==> src/rtl/fp_pkg.sv <==
// Shared single-precision constants and the normalizer state type.
// Imported by fp_pack and fp_normalize.
package fp_pkg;

  localparam int EXP_W  = 8;
  localparam int FRAC_W = 23;
  localparam int MANT_W = 25;

  localparam logic [EXP_W-1:0] EXP_MAX = 8'hFF;

  typedef enum logic [1:0] {
    IDLE,
    CHECK,
    SHIFT,
    DONE
  } fpn_state_t;

endpackage

==> src/rtl/fp_pack.sv <==
// Combinational packer: {sign, exp, frac} -> IEEE-754 single.
// force_inf wins over force_zero; both keep the sign.
// Ports:
//   sign        result sign
//   exp         biased exponent
//   frac        fraction bits (hidden bit excluded)
//   force_zero  emit signed zero
//   force_inf   emit signed infinity
//   packed_out  {sign, exp[7:0], frac[22:0]}
module fp_pack
  import fp_pkg::*;
(
  input  logic              sign,
  input  logic [EXP_W-1:0]  exp,
  input  logic [FRAC_W-1:0] frac,
  input  logic              force_zero,
  input  logic              force_inf,
  output logic [31:0]       packed_out
);

  always_comb begin
    packed_out = {sign, exp, frac};
    if (force_inf) begin
      packed_out = {sign, EXP_MAX, {FRAC_W{1'b0}}};
    end else if (force_zero) begin
      packed_out = {sign, {EXP_W{1'b0}}, {FRAC_W{1'b0}}};
    end
  end

endmodule

==> src/rtl/fp_normalize.sv <==
// Post-add normalization stage. Absorbs the adder carry with a single
// right shift, strips leading zeros one bit per cycle, and hands the
// packed single out through a valid/ready handshake.
// Build option: define FP_NORMALIZE_FTZ_EN to flush subnormal results
// to signed zero.
// Ports:
//   clk, rst_n          clock, asynchronous active-low reset
//   in_valid/in_ready   input handshake (ready only in IDLE)
//   in_sign/exp/mant    raw sum; mant[24] carry, mant[23] hidden bit
//   out_valid/out_ready output handshake
//   out                 packed single result
//   out_ovf             result overflowed to infinity
module fp_normalize
  import fp_pkg::*;
(
  input  logic              clk,
  input  logic              rst_n,
  input  logic              in_valid,
  output logic              in_ready,
  input  logic              in_sign,
  input  logic [EXP_W-1:0]  in_exp,
  input  logic [MANT_W-1:0] in_mant,
  output logic              out_valid,
  input  logic              out_ready,
  output logic [31:0]       out,
  output logic              out_ovf
);

  fpn_state_t state, next_state;

  logic              sign_r;
  logic [EXP_W:0]    exp_r;   // one spare bit to see the 255 boundary
  logic [MANT_W-1:0] mant_r;
  logic              zero_r;
  logic              inf_r;
  logic              valid_r;
  logic [31:0]       out_r;
  logic              ovf_r;

  logic [EXP_W:0]    work_exp;
  logic [EXP_W:0]    inc_exp;
  logic [EXP_W:0]    dec_exp;
  logic [MANT_W-1:0] shl_mant;
  logic              is_special;
  logic              is_zero;
  logic              chk_done;
  logic              shift_ok;
  logic              force_zero;
  logic [31:0]       packed_res;

  always_comb begin
    work_exp   = (exp_r == '0) ? 9'd1 : exp_r;
    inc_exp    = work_exp + 9'd1;
    dec_exp    = exp_r - 9'd1;
    shl_mant   = {mant_r[MANT_W-2:0], 1'b0};
    is_special = (exp_r[EXP_W-1:0] == EXP_MAX);
    is_zero    = (mant_r == '0);
    chk_done   = is_special | is_zero | mant_r[24] | mant_r[23];
    shift_ok   = !mant_r[23] && (exp_r > 9'd1);
  end

`ifdef FP_NORMALIZE_FTZ_EN
  assign force_zero = zero_r | (exp_r == '0);
`else
  assign force_zero = zero_r;
`endif

  fp_pack u_pack (
    .sign       (sign_r),
    .exp        (exp_r[EXP_W-1:0]),
    .frac       (mant_r[FRAC_W-1:0]),
    .force_zero (force_zero),
    .force_inf  (inf_r),
    .packed_out (packed_res)
  );

  // State register
  always_ff @(posedge clk or negedge rst_n) begin
    if (!rst_n) state <= IDLE;
    else        state <= next_state;
  end

  // Next-state logic. SHIFT looks ahead at the shifted mantissa so the
  // last shift lands straight in DONE; DONE spends its first cycle
  // registering the packed result, which keeps latency at 2 + shifts.
  always_comb begin
    next_state = state;
    unique case (state)
      IDLE:  if (in_valid) next_state = CHECK;
      CHECK: next_state = chk_done ? DONE : SHIFT;
      SHIFT: if (!(shift_ok && !shl_mant[23])) next_state = DONE;
      DONE:  if (valid_r && out_ready) next_state = IDLE;
      default: next_state = IDLE;
    endcase
  end

  // Output logic
  always_comb begin
    in_ready  = (state == IDLE) && rst_n;
    out_valid = valid_r;
    out       = out_r;
    out_ovf   = ovf_r;
  end

  // Working datapath
  always_ff @(posedge clk or negedge rst_n) begin
    if (!rst_n) begin
      sign_r  <= 1'b0;
      exp_r   <= '0;
      mant_r  <= '0;
      zero_r  <= 1'b0;
      inf_r   <= 1'b0;
      valid_r <= 1'b0;
      out_r   <= '0;
      ovf_r   <= 1'b0;
    end else begin
      unique case (state)
        IDLE: begin
          if (in_valid) begin
            sign_r <= in_sign;
            exp_r  <= {1'b0, in_exp};
            mant_r <= in_mant;
            zero_r <= 1'b0;
            inf_r  <= 1'b0;
          end
        end
        CHECK: begin
          if (is_special) begin
            // inf/NaN passes through untouched
          end else if (is_zero) begin
            zero_r <= 1'b1;
          end else if (mant_r[24]) begin
            mant_r <= mant_r >> 1;
            exp_r  <= inc_exp;
            if (inc_exp == {1'b0, EXP_MAX}) inf_r <= 1'b1;
          end else begin
            exp_r <= work_exp;
          end
        end
        SHIFT: begin
          if (shift_ok) begin
            mant_r <= shl_mant;
            exp_r  <= dec_exp;
          end else if (!mant_r[23]) begin
            exp_r <= '0;
          end
        end
        DONE: begin
          if (!valid_r) begin
            out_r   <= packed_res;
            ovf_r   <= inf_r;
            valid_r <= 1'b1;
          end else if (out_ready) begin
            valid_r <= 1'b0;
          end
        end
        default: ;
      endcase
    end
  end

endmodule

==> config.mk <==
export PLATFORM = asap7
export DESIGN_NAME = fp_normalize
export DESIGN_NICKNAME = d
export VERILOG_FILES = /design/src/rtl/fp_pkg.sv /design/src/rtl/fp_pack.sv /design/src/rtl/fp_normalize.sv
export SDC_FILE = /design/constraint.sdc
export NUM_CORES = 1
export LEC_CHECK = 0
export BUFFER_PORTS_ARGS = -buffer_cell BUFx3_ASAP7_75t_R
export CAP_MARGIN = 40
export CORE_ASPECT_RATIO = 0.9
export CORE_MARGIN = 1.5
export CORE_UTILIZATION = 48
export CORNER = TC
export CTS_BUF_LIST = BUFx4_ASAP7_75t_R
export CTS_CLUSTER_SIZE = 40
export DETAILED_ROUTE_END_ITERATION = 10
export PLACE_DENSITY = 0.69
export REMOVE_ABC_BUFFERS = 1
export SLEW_MARGIN = 20
export SYNTH_ARGS = -nofsm -noshare
export SYNTH_HDL_FRONTEND = slang
export SYNTH_HIERARCHICAL = 1
export SYNTH_MINIMUM_KEEP_SIZE = 0
export SYNTH_SLANG_ARGS = --single-unit
==> constraint.sdc <==
# times in ps, capacitances in fF
create_clock -name clk -period 370 [get_ports clk]
set_clock_uncertainty 20 [all_clocks]
set_input_delay 18.5 -clock clk [delete_from_list [all_inputs] [get_ports clk]]
set_output_delay 18.5 -clock clk [all_outputs]
set_load 3 [all_outputs]
==> results of run 1 <==
layout make-up:
type	instances	area [sq um]
fill	795	60.4
timing repair buffer	163	14.3
tap	86	2.51
inverter	80	3.54
multi-input combinational	367	41.1
clock inverter	7	0.569
sequential	73	27.7
tie	73	3.19
clock buffer	9	0.919
state kept, by name, summed over array words and instances (netlist names):
name and flops:
exp_r 9, force_zero 1, inf_r 1, mant_r 25, out 32, out_ovf 1, out_valid 1, sign_r 1
state 2
worst max-delay path: cells and delay by family (launching register included):
family | cells | cell delay, ps
buffers and inverters | 1 | 36
AND/OR/NAND/NOR | 3 | 137
AO/OA/AOI/OAI | 2 | 50
flip-flops | 1 | 83
repair_timing:
item                                   4_1_cts  5_1_grt
setup buffers                                0        3
endpoints found under the hold margin      112        6
hold buffers                                57        6
setup endpoints to repair                    0        1
stage by stage:
| step | hold WS, ps | TNS, ps |
|---|---|---|
| finish | 2.51 | 0 |
| global route | 0.560 | 0 |
| CTS | 0.140 | 0 |
| detailed placement | 19.9 | 0 |
| global placement | 22.7 | 0 |
| floorplan | -22.7 | -16579 |
where the power goes:
group,leakage [nW],switching (W),total [W],internal (W)
registers,12.6,0.000123,0.000500,0.000377
logic,55.9,0.000574,0.00112,0.000542
clock network,1.71,0.0000928,0.000145,0.0000520
total,70.3,0.000790,0.00176,0.000971
per-layer routing:
layer	GRT usage, %	up-vias	share of wire (%)
M5	2.17	0	3.1
M2	20.0	3321	37
M4	2.75	63	10
M1	-	2291	-
M7	0	-	0
M6	0	0	0
M3	17.1	455	49
cell families after synthesis:
group                     after synthesis
AOI/OAI and AO/OA                     194
xor gates and xnor gates                6
buffers and inverters                 130
DFF                                    73
other                                   1
and+or+nand+nor                       167
final timing paths:
path / to / slack (ps) / startpoint
setup / recovery: exp_r[7] / 25 / exp_r[1]
hold / removal: exp_r[4] / 3 / in_exp[4]
setup reg to reg: exp_r[7] / 25 / exp_r[1]
hold reg to reg: exp_r[8] / 42 / exp_r[8]
max in group asynchronous: mant_r[7] / 285 / rst_n
min in group asynchronous: mant_r[23] / 9 / rst_n
cells in the mapped netlist (all sizes together), types with 2 or more instances:
cell type,instances
DFFASRHQN,73
OAI21,5
AO21,49
AND5,2
OR3,11
OR4,5
OAI22,7
OA31,2
AND3,10
INV,80
OA21,6
NAND2,54
OA211,59
AOI22,3
BUF,50
XNOR2,6
AND4,10
AO32,3
OR2,2
AOI221,2
AOI21,32
NOR2,38
AND2,33
OA221,22
placed cells by master (no fill, tap or decap), drive strengths merged, types with 6 or more instances in the layout:
cell and instances:
AOI21 32, OAI22 7, AND3 10, NAND2 54, TIEHI 73, AND2 33, OA21 6, INV 87
NOR2 38, AO21 49, OA221 22, BUF 172, OA211 59, AND4 10, DFFASRHQN 73, XNOR2 6
OR3 11
==> impl_metrics.toml, run 1 <==
[global_route]
globalRoute.totalOverflow = 0
global_route_wire_length_before_repair_um = 2770
global_route.usage.total_pct = 8.63
grt_max_degree = 34
first_global_vias = 5502

[cells_and_area]
postLayoutCellArea_sq_um = 93.8
antenna_cells_inserted = 0
area.growth.synth_to_final_pct = 22.2
final_util_pct = 60.8
finish.cell_count_without_fillers = 858
finalNetCount = 805
layout-drive-gt1-share_pct = 40.5

[placement]
numPortBuffers = 72
postPlaceCellArea_sq_um = 87.4
dpl.hpwl_um = 1220
gp_routability_congestion = 0.569
dpl.cell_count = 776
pre_cts_slack_ps = 20.0

[die]
initial_core_util_pct = 49.8
std_cell_rows = 43
die_y_um = 15.0
die_x_um = 16.3
die_footprint_sq_um = 245
io-pin-count = 73
fp.coreArea_sq_um = 154

[sta]
finalSetupViolCount = 0
final-hold-violation-count = 0
slew_viol_final = 0
post-route-period-util_pct = 93.4
setup_repair_after_global_routing_missed_its_margin = "false"
slew_headroom_pct = 63.4
worst_setup_slack_final_ps = 24.6
layout_min_cycle_time_ps = 345
worst_slew_pin_slew_ps = 117
fmax_mhz = 2890

[synthesis]
yosysWarnings = 33
post_synthesis_share_of_cell_area_spent_on_and_or_nand_and_nor_gates_pct = 20.4
largest_family_of_logic_cells_by_synthesized_area = "compound AO/OA/AOI/OAI gates"
ys_top_cells_by_area = "DFFASRHQNx1_ASAP7_75t_R, OA211x2_ASAP7_75t_R, OA221x2_ASAP7_75t_R"
synthArstFlopShare_pct = 100
syn_inst = 571
synth-compound-area-share_pct = 31.9
ys_dominant_reg_cell = "DFFASRHQNx1_ASAP7_75t_R"
post-synth-top-area-cell = "DFFASRHQNx1_ASAP7_75t_R"
yosysTopAreaCellShare_pct = 36.0
synthXorXnorAreaFrac_pct = 1.25
synth_seq_area_share_pct = 36.0
synthAdderAreaFrac_pct = 0
syn-mean-instance-area_sq_um = 0.134
yosys_register_bits = 73
synth.cell_area_sq_um = 76.8
ys_types = 38

[detailed_routing]
detail_route.iter0.violations = 178
routed_wire_length_per_instance_um = 2.01
detail_route.vias_per_cell = 7.14
drt.antenna.violating_nets = 0
route.final.wire_length_um = 1730
m2Wirelength_um = 641
drt_first_pass_iters = 4
drc = 0
wl_m4_um = 181
dr_total_vias = 6130
m3_wirelength_um = 848

[setup_path]
cp.arrival_ps = 372
worstPathMaxFanout = 7
path_cells = "BUFx3 > OR5x1 > OR4x1 > OR3x1 > OA211x2 > OAI22x1"
critPathSlowestCell = "DFFASRHQNx1_ASAP7_75t_R"
critical_path.max_stage_delay_ps = 83
crit_path_start_kind = "flop"
setup.worst_path.end_class = "flop"
worst-setup-path-type = "flop to flop"
ff2ff_path_depth = 6
worst_ep_required_time_ps = 397

[clock_network]
clockRootBuffer = "BUFx4_ASAP7_75t_R"
clk_transition_reported_paths_ps = 27
clk-insertion-delay-late_ps = 67
cts_resized = 0
tritoncts_num_sinks = 73
cts-htree-levels = 3
cts_tree = "built"
clk_path_buf_depth = 2
cts_inserted_buffers = 9

[status]
status = "completed"

[pwr]
vdd_drop_max_mv = 5.92
totalPowerFinal_w = 0.00176
p_leak_nw = 70.3
pwr_density_cell_mw_per_mm2 = 18800

[flow_run]
cap_viol_max_count = 0

[hold_path]
min-delay-path-class = "input port to flop"
hold_depth = 6
Power figures use the tool's default switching activity.
==> inputs of run 2 (changes only) <==
--- a/config.mk
+++ b/config.mk
@@ -5,8 +5,11 @@
 export SDC_FILE = /design/constraint.sdc
 export NUM_CORES = 1
 export LEC_CHECK = 0
+export ABC_AREA = 1
 export BUFFER_PORTS_ARGS = -buffer_cell BUFx3_ASAP7_75t_R
 export CAP_MARGIN = 40
+export CELL_PAD_IN_SITES_DETAIL_PLACEMENT = 0
+export CELL_PAD_IN_SITES_GLOBAL_PLACEMENT = 1
 export CORE_ASPECT_RATIO = 0.9
 export CORE_MARGIN = 1.5
 export CORE_UTILIZATION = 48
@@ -14,7 +17,7 @@
 export CTS_BUF_LIST = BUFx4_ASAP7_75t_R
 export CTS_CLUSTER_SIZE = 40
 export DETAILED_ROUTE_END_ITERATION = 10
-export PLACE_DENSITY = 0.69
+export PLACE_DENSITY = 0.81
 export REMOVE_ABC_BUFFERS = 1
 export SLEW_MARGIN = 20
 export SYNTH_ARGS = -nofsm -noshare
==> run 2 against run 1 <==
  * Fmax down 2.1%
  * Hold slack better by 0.11 ps
  * Sequential power decreased by 5.0%
  * First-iteration DRC count decreased by 24%
  * Via count grew 1.0%
  * Sequential share of layout area shrank 3.1 points
  * Combinational power grew 38%
  * Largest power group unchanged
  * Total power up 22%
  * Synthesized cell count is 9.6% higher
  * Global-route usage fell by 0.30 points
==> impl_metrics.toml, run 2 <==
[detailed_routing]
detail_route.iter0.violations = 135
m2Wirelength_um = 732
drt.antenna.violating_nets = 0
dr_total_vias = 6194
m3_wirelength_um = 847
drt_first_pass_iters = 5
drc = 0
routed_wire_length_per_instance_um = 1.95
wl_m4_um = 175
route.final.wire_length_um = 1820
detail_route.vias_per_cell = 6.62

[global_route]
global_route.usage.total_pct = 8.33
first_global_vias = 5847
globalRoute.totalOverflow = 0
grt_max_degree = 49
global_route_wire_length_before_repair_um = 2950

[synthesis]
syn_inst = 626
post-synth-top-area-cell = "DFFASRHQNx1_ASAP7_75t_R"
yosysWarnings = 33
yosysTopAreaCellShare_pct = 31.4
ys_types = 35
synth_commonest_cells = "INVx1_ASAP7_75t_R, DFFASRHQNx1_ASAP7_75t_R, NOR2x1_ASAP7_75t_R"
ys_dominant_reg_cell = "DFFASRHQNx1_ASAP7_75t_R"
yosysMostFrequentCell = "INVx1_ASAP7_75t_R"
synth_seq_area_share_pct = 31.4
syn-mean-instance-area_sq_um = 0.141
synth.cell_area_sq_um = 88.0
yosys_register_bits = 73
synthArstFlopShare_pct = 100
ys_top_cells_by_area = "DFFASRHQNx1_ASAP7_75t_R, NOR3x2_ASAP7_75t_R, NOR2x1_ASAP7_75t_R"

[setup_path]
endpoint = "mant_r[3]"
ff2ff_path_depth = 9
worst_ep_required_time_ps = 396
startpoint = "exp_r[5]"
crit_path_start_kind = "flop"
reg2reg_to = "mant_r[3]"
critical_path.max_stage_delay_ps = 87
setup.worst_path.end_class = "flop"
r2r_start = "exp_r[5]"
worstPathMaxFanout = 15
cp.arrival_ps = 379
worst-setup-path-type = "flop to flop"
r2r_slack_ps = 17
critPathSlowestCell = "DFFASRHQNx1_ASAP7_75t_R"
path_cells = "NOR2x2 > NAND2x2 > NOR3x2 > AOI21x1 > OAI21x1 > NOR2x2 > BUFx6f > NAND3x1 > NAND2x1"
critical-path-top-cell-by-count = "NOR2x2_ASAP7_75t_R"

[pwr]
pwr_density_cell_mw_per_mm2 = 20600
p_leak_nw = 72.3
vdd_drop_max_mv = 6.29

[status]
status = "completed"

[cells_and_area]
layout-drive-gt1-share_pct = 34.1
most-common-layout-cells = "INVx1_ASAP7_75t_R, BUFx3_ASAP7_75t_R, DFFASRHQNx1_ASAP7_75t_R, TIEHIx1_ASAP7_75t_R, BUFx2_ASAP7_75t_R"
finalNetCount = 875
antenna_cells_inserted = 0
layout.cells.most_common = "INVx1_ASAP7_75t_R"
finish.cell_count_without_fillers = 936
largest_register_ff_count = 32
postLayoutCellArea_sq_um = 105
final_util_pct = 57.9
area.growth.synth_to_final_pct = 19.1

[clock_network]
holdBufCountCts = 68
clk-insertion-delay-late_ps = 66
cts-htree-levels = 3
cts_inserted_buffers = 9
clk_path_buf_depth = 2
clockRootBuffer = "BUFx4_ASAP7_75t_R"
cts_tree = "built"
cts_resized = 0
cts_post_setup_buffers_inserted = 0
tritoncts_num_sinks = 73
clk_transition_reported_paths_ps = 27

[die]
die_y_um = 15.8
die_x_um = 17.3
std_cell_rows = 47
io-pin-count = 73
die_footprint_sq_um = 274
initial_core_util_pct = 48.7
fp.coreArea_sq_um = 181

[sta]
layout_min_cycle_time_ps = 353
post-route-period-util_pct = 95.4
finalSetupViolCount = 0
setup_repair_after_global_routing_missed_its_margin = "false"
slew_headroom_pct = 56.2
final-hold-violation-count = 0
worst_slew_pin_slew_ps = 140
slew_viol_final = 0
fmax_mhz = 2830

[placement]
gp_routability_congestion = 0.553
postPlaceCellArea_sq_um = 98.2
dpl.hpwl_um = 1320
dpl.cell_count = 849
numPortBuffers = 72

[hold_path]
min-delay-path-class = "input port to flop"

[flow_run]
cap_viol_max_count = 0
-- run 2: where the power goes --
group          switching [W]  leakage, nW  internal (W)
clock network      0.0000890         1.63     0.0000544
logic               0.000951         58.8      0.000585
registers          0.0000956         11.9      0.000379
-- run 2: layout make-up --
type | instances | area [sq um]
tap | 94 | 2.74
sequential | 73 | 27.7
tie | 73 | 3.19
clock buffer | 10 | 1.02
clock inverter | 6 | 0.423
timing repair buffer | 170 | 14.8
fill | 991 | 76.1
multi-input combinational | 388 | 49.5
inverter | 122 | 5.47
-- run 2: how the worst min path moves through the flow --
stage                      startpoint  depth (start not counted)    endpoint
after floorplan                 rst_n                          0    exp_r[0]
after global placement          rst_n                          1      out[4]
after detailed placement        rst_n                          1      out[4]
after CTS                 in_mant[19]                          5  mant_r[19]
after global routing      in_mant[10]                          5  mant_r[10]
final                     in_mant[10]                          5  mant_r[10]
-- run 2: metal layers --
metal  up-vias  GRT usage (%)  part of all wire, %
M1        2309              -                    -
M7           -              0                    0
M6           0              0                    0
M4          67           1.93                  9.6
M5           0           2.41                  3.6
M3         394           15.9                   46
M2        3424           20.4                   40
-- run 2: worst max-delay path, delay by kind of cell, from the launching register on --
family | cells | cell delay (ps)
flops | 1 | 87
buf+inv | 1 | 38
simple gates | 6 | 118
compound gates | 2 | 58
-- run 2: kinds of logic after synthesis --
logic type	Yosys count	share of synthesized area [%]
AND/OR/NAND/NOR	231	35.7
AO/OA/AOI/OAI	147	18.7
other	1	0.0497
buffers and inverters	164	12.3
flip-flops	73	31.4
XOR/XNOR	10	1.82
-- run 2: per-stage QoR --
| step | setup TNS (ps) | setup slack [ps] | total power [W] | hold WS, ps |
|---|---|---|---|---|
| 5_1_grt | 0 | 6.73 | 0.00224 | 0.159 |
| 4_1_cts | 0 | 20.0 | 0.00216 | 0.292 |
| 6_report | 0 | 17.0 | 0.00216 | 2.63 |
| 3_5_place_dp | 0 | 15.4 | 0.00200 | 11.1 |
| 2_1_floorplan | -11727 | -356 | 0.00171 | -22.7 |
| 3_3_place_gp | 0 | 20.9 | 0.00198 | 11.2 |
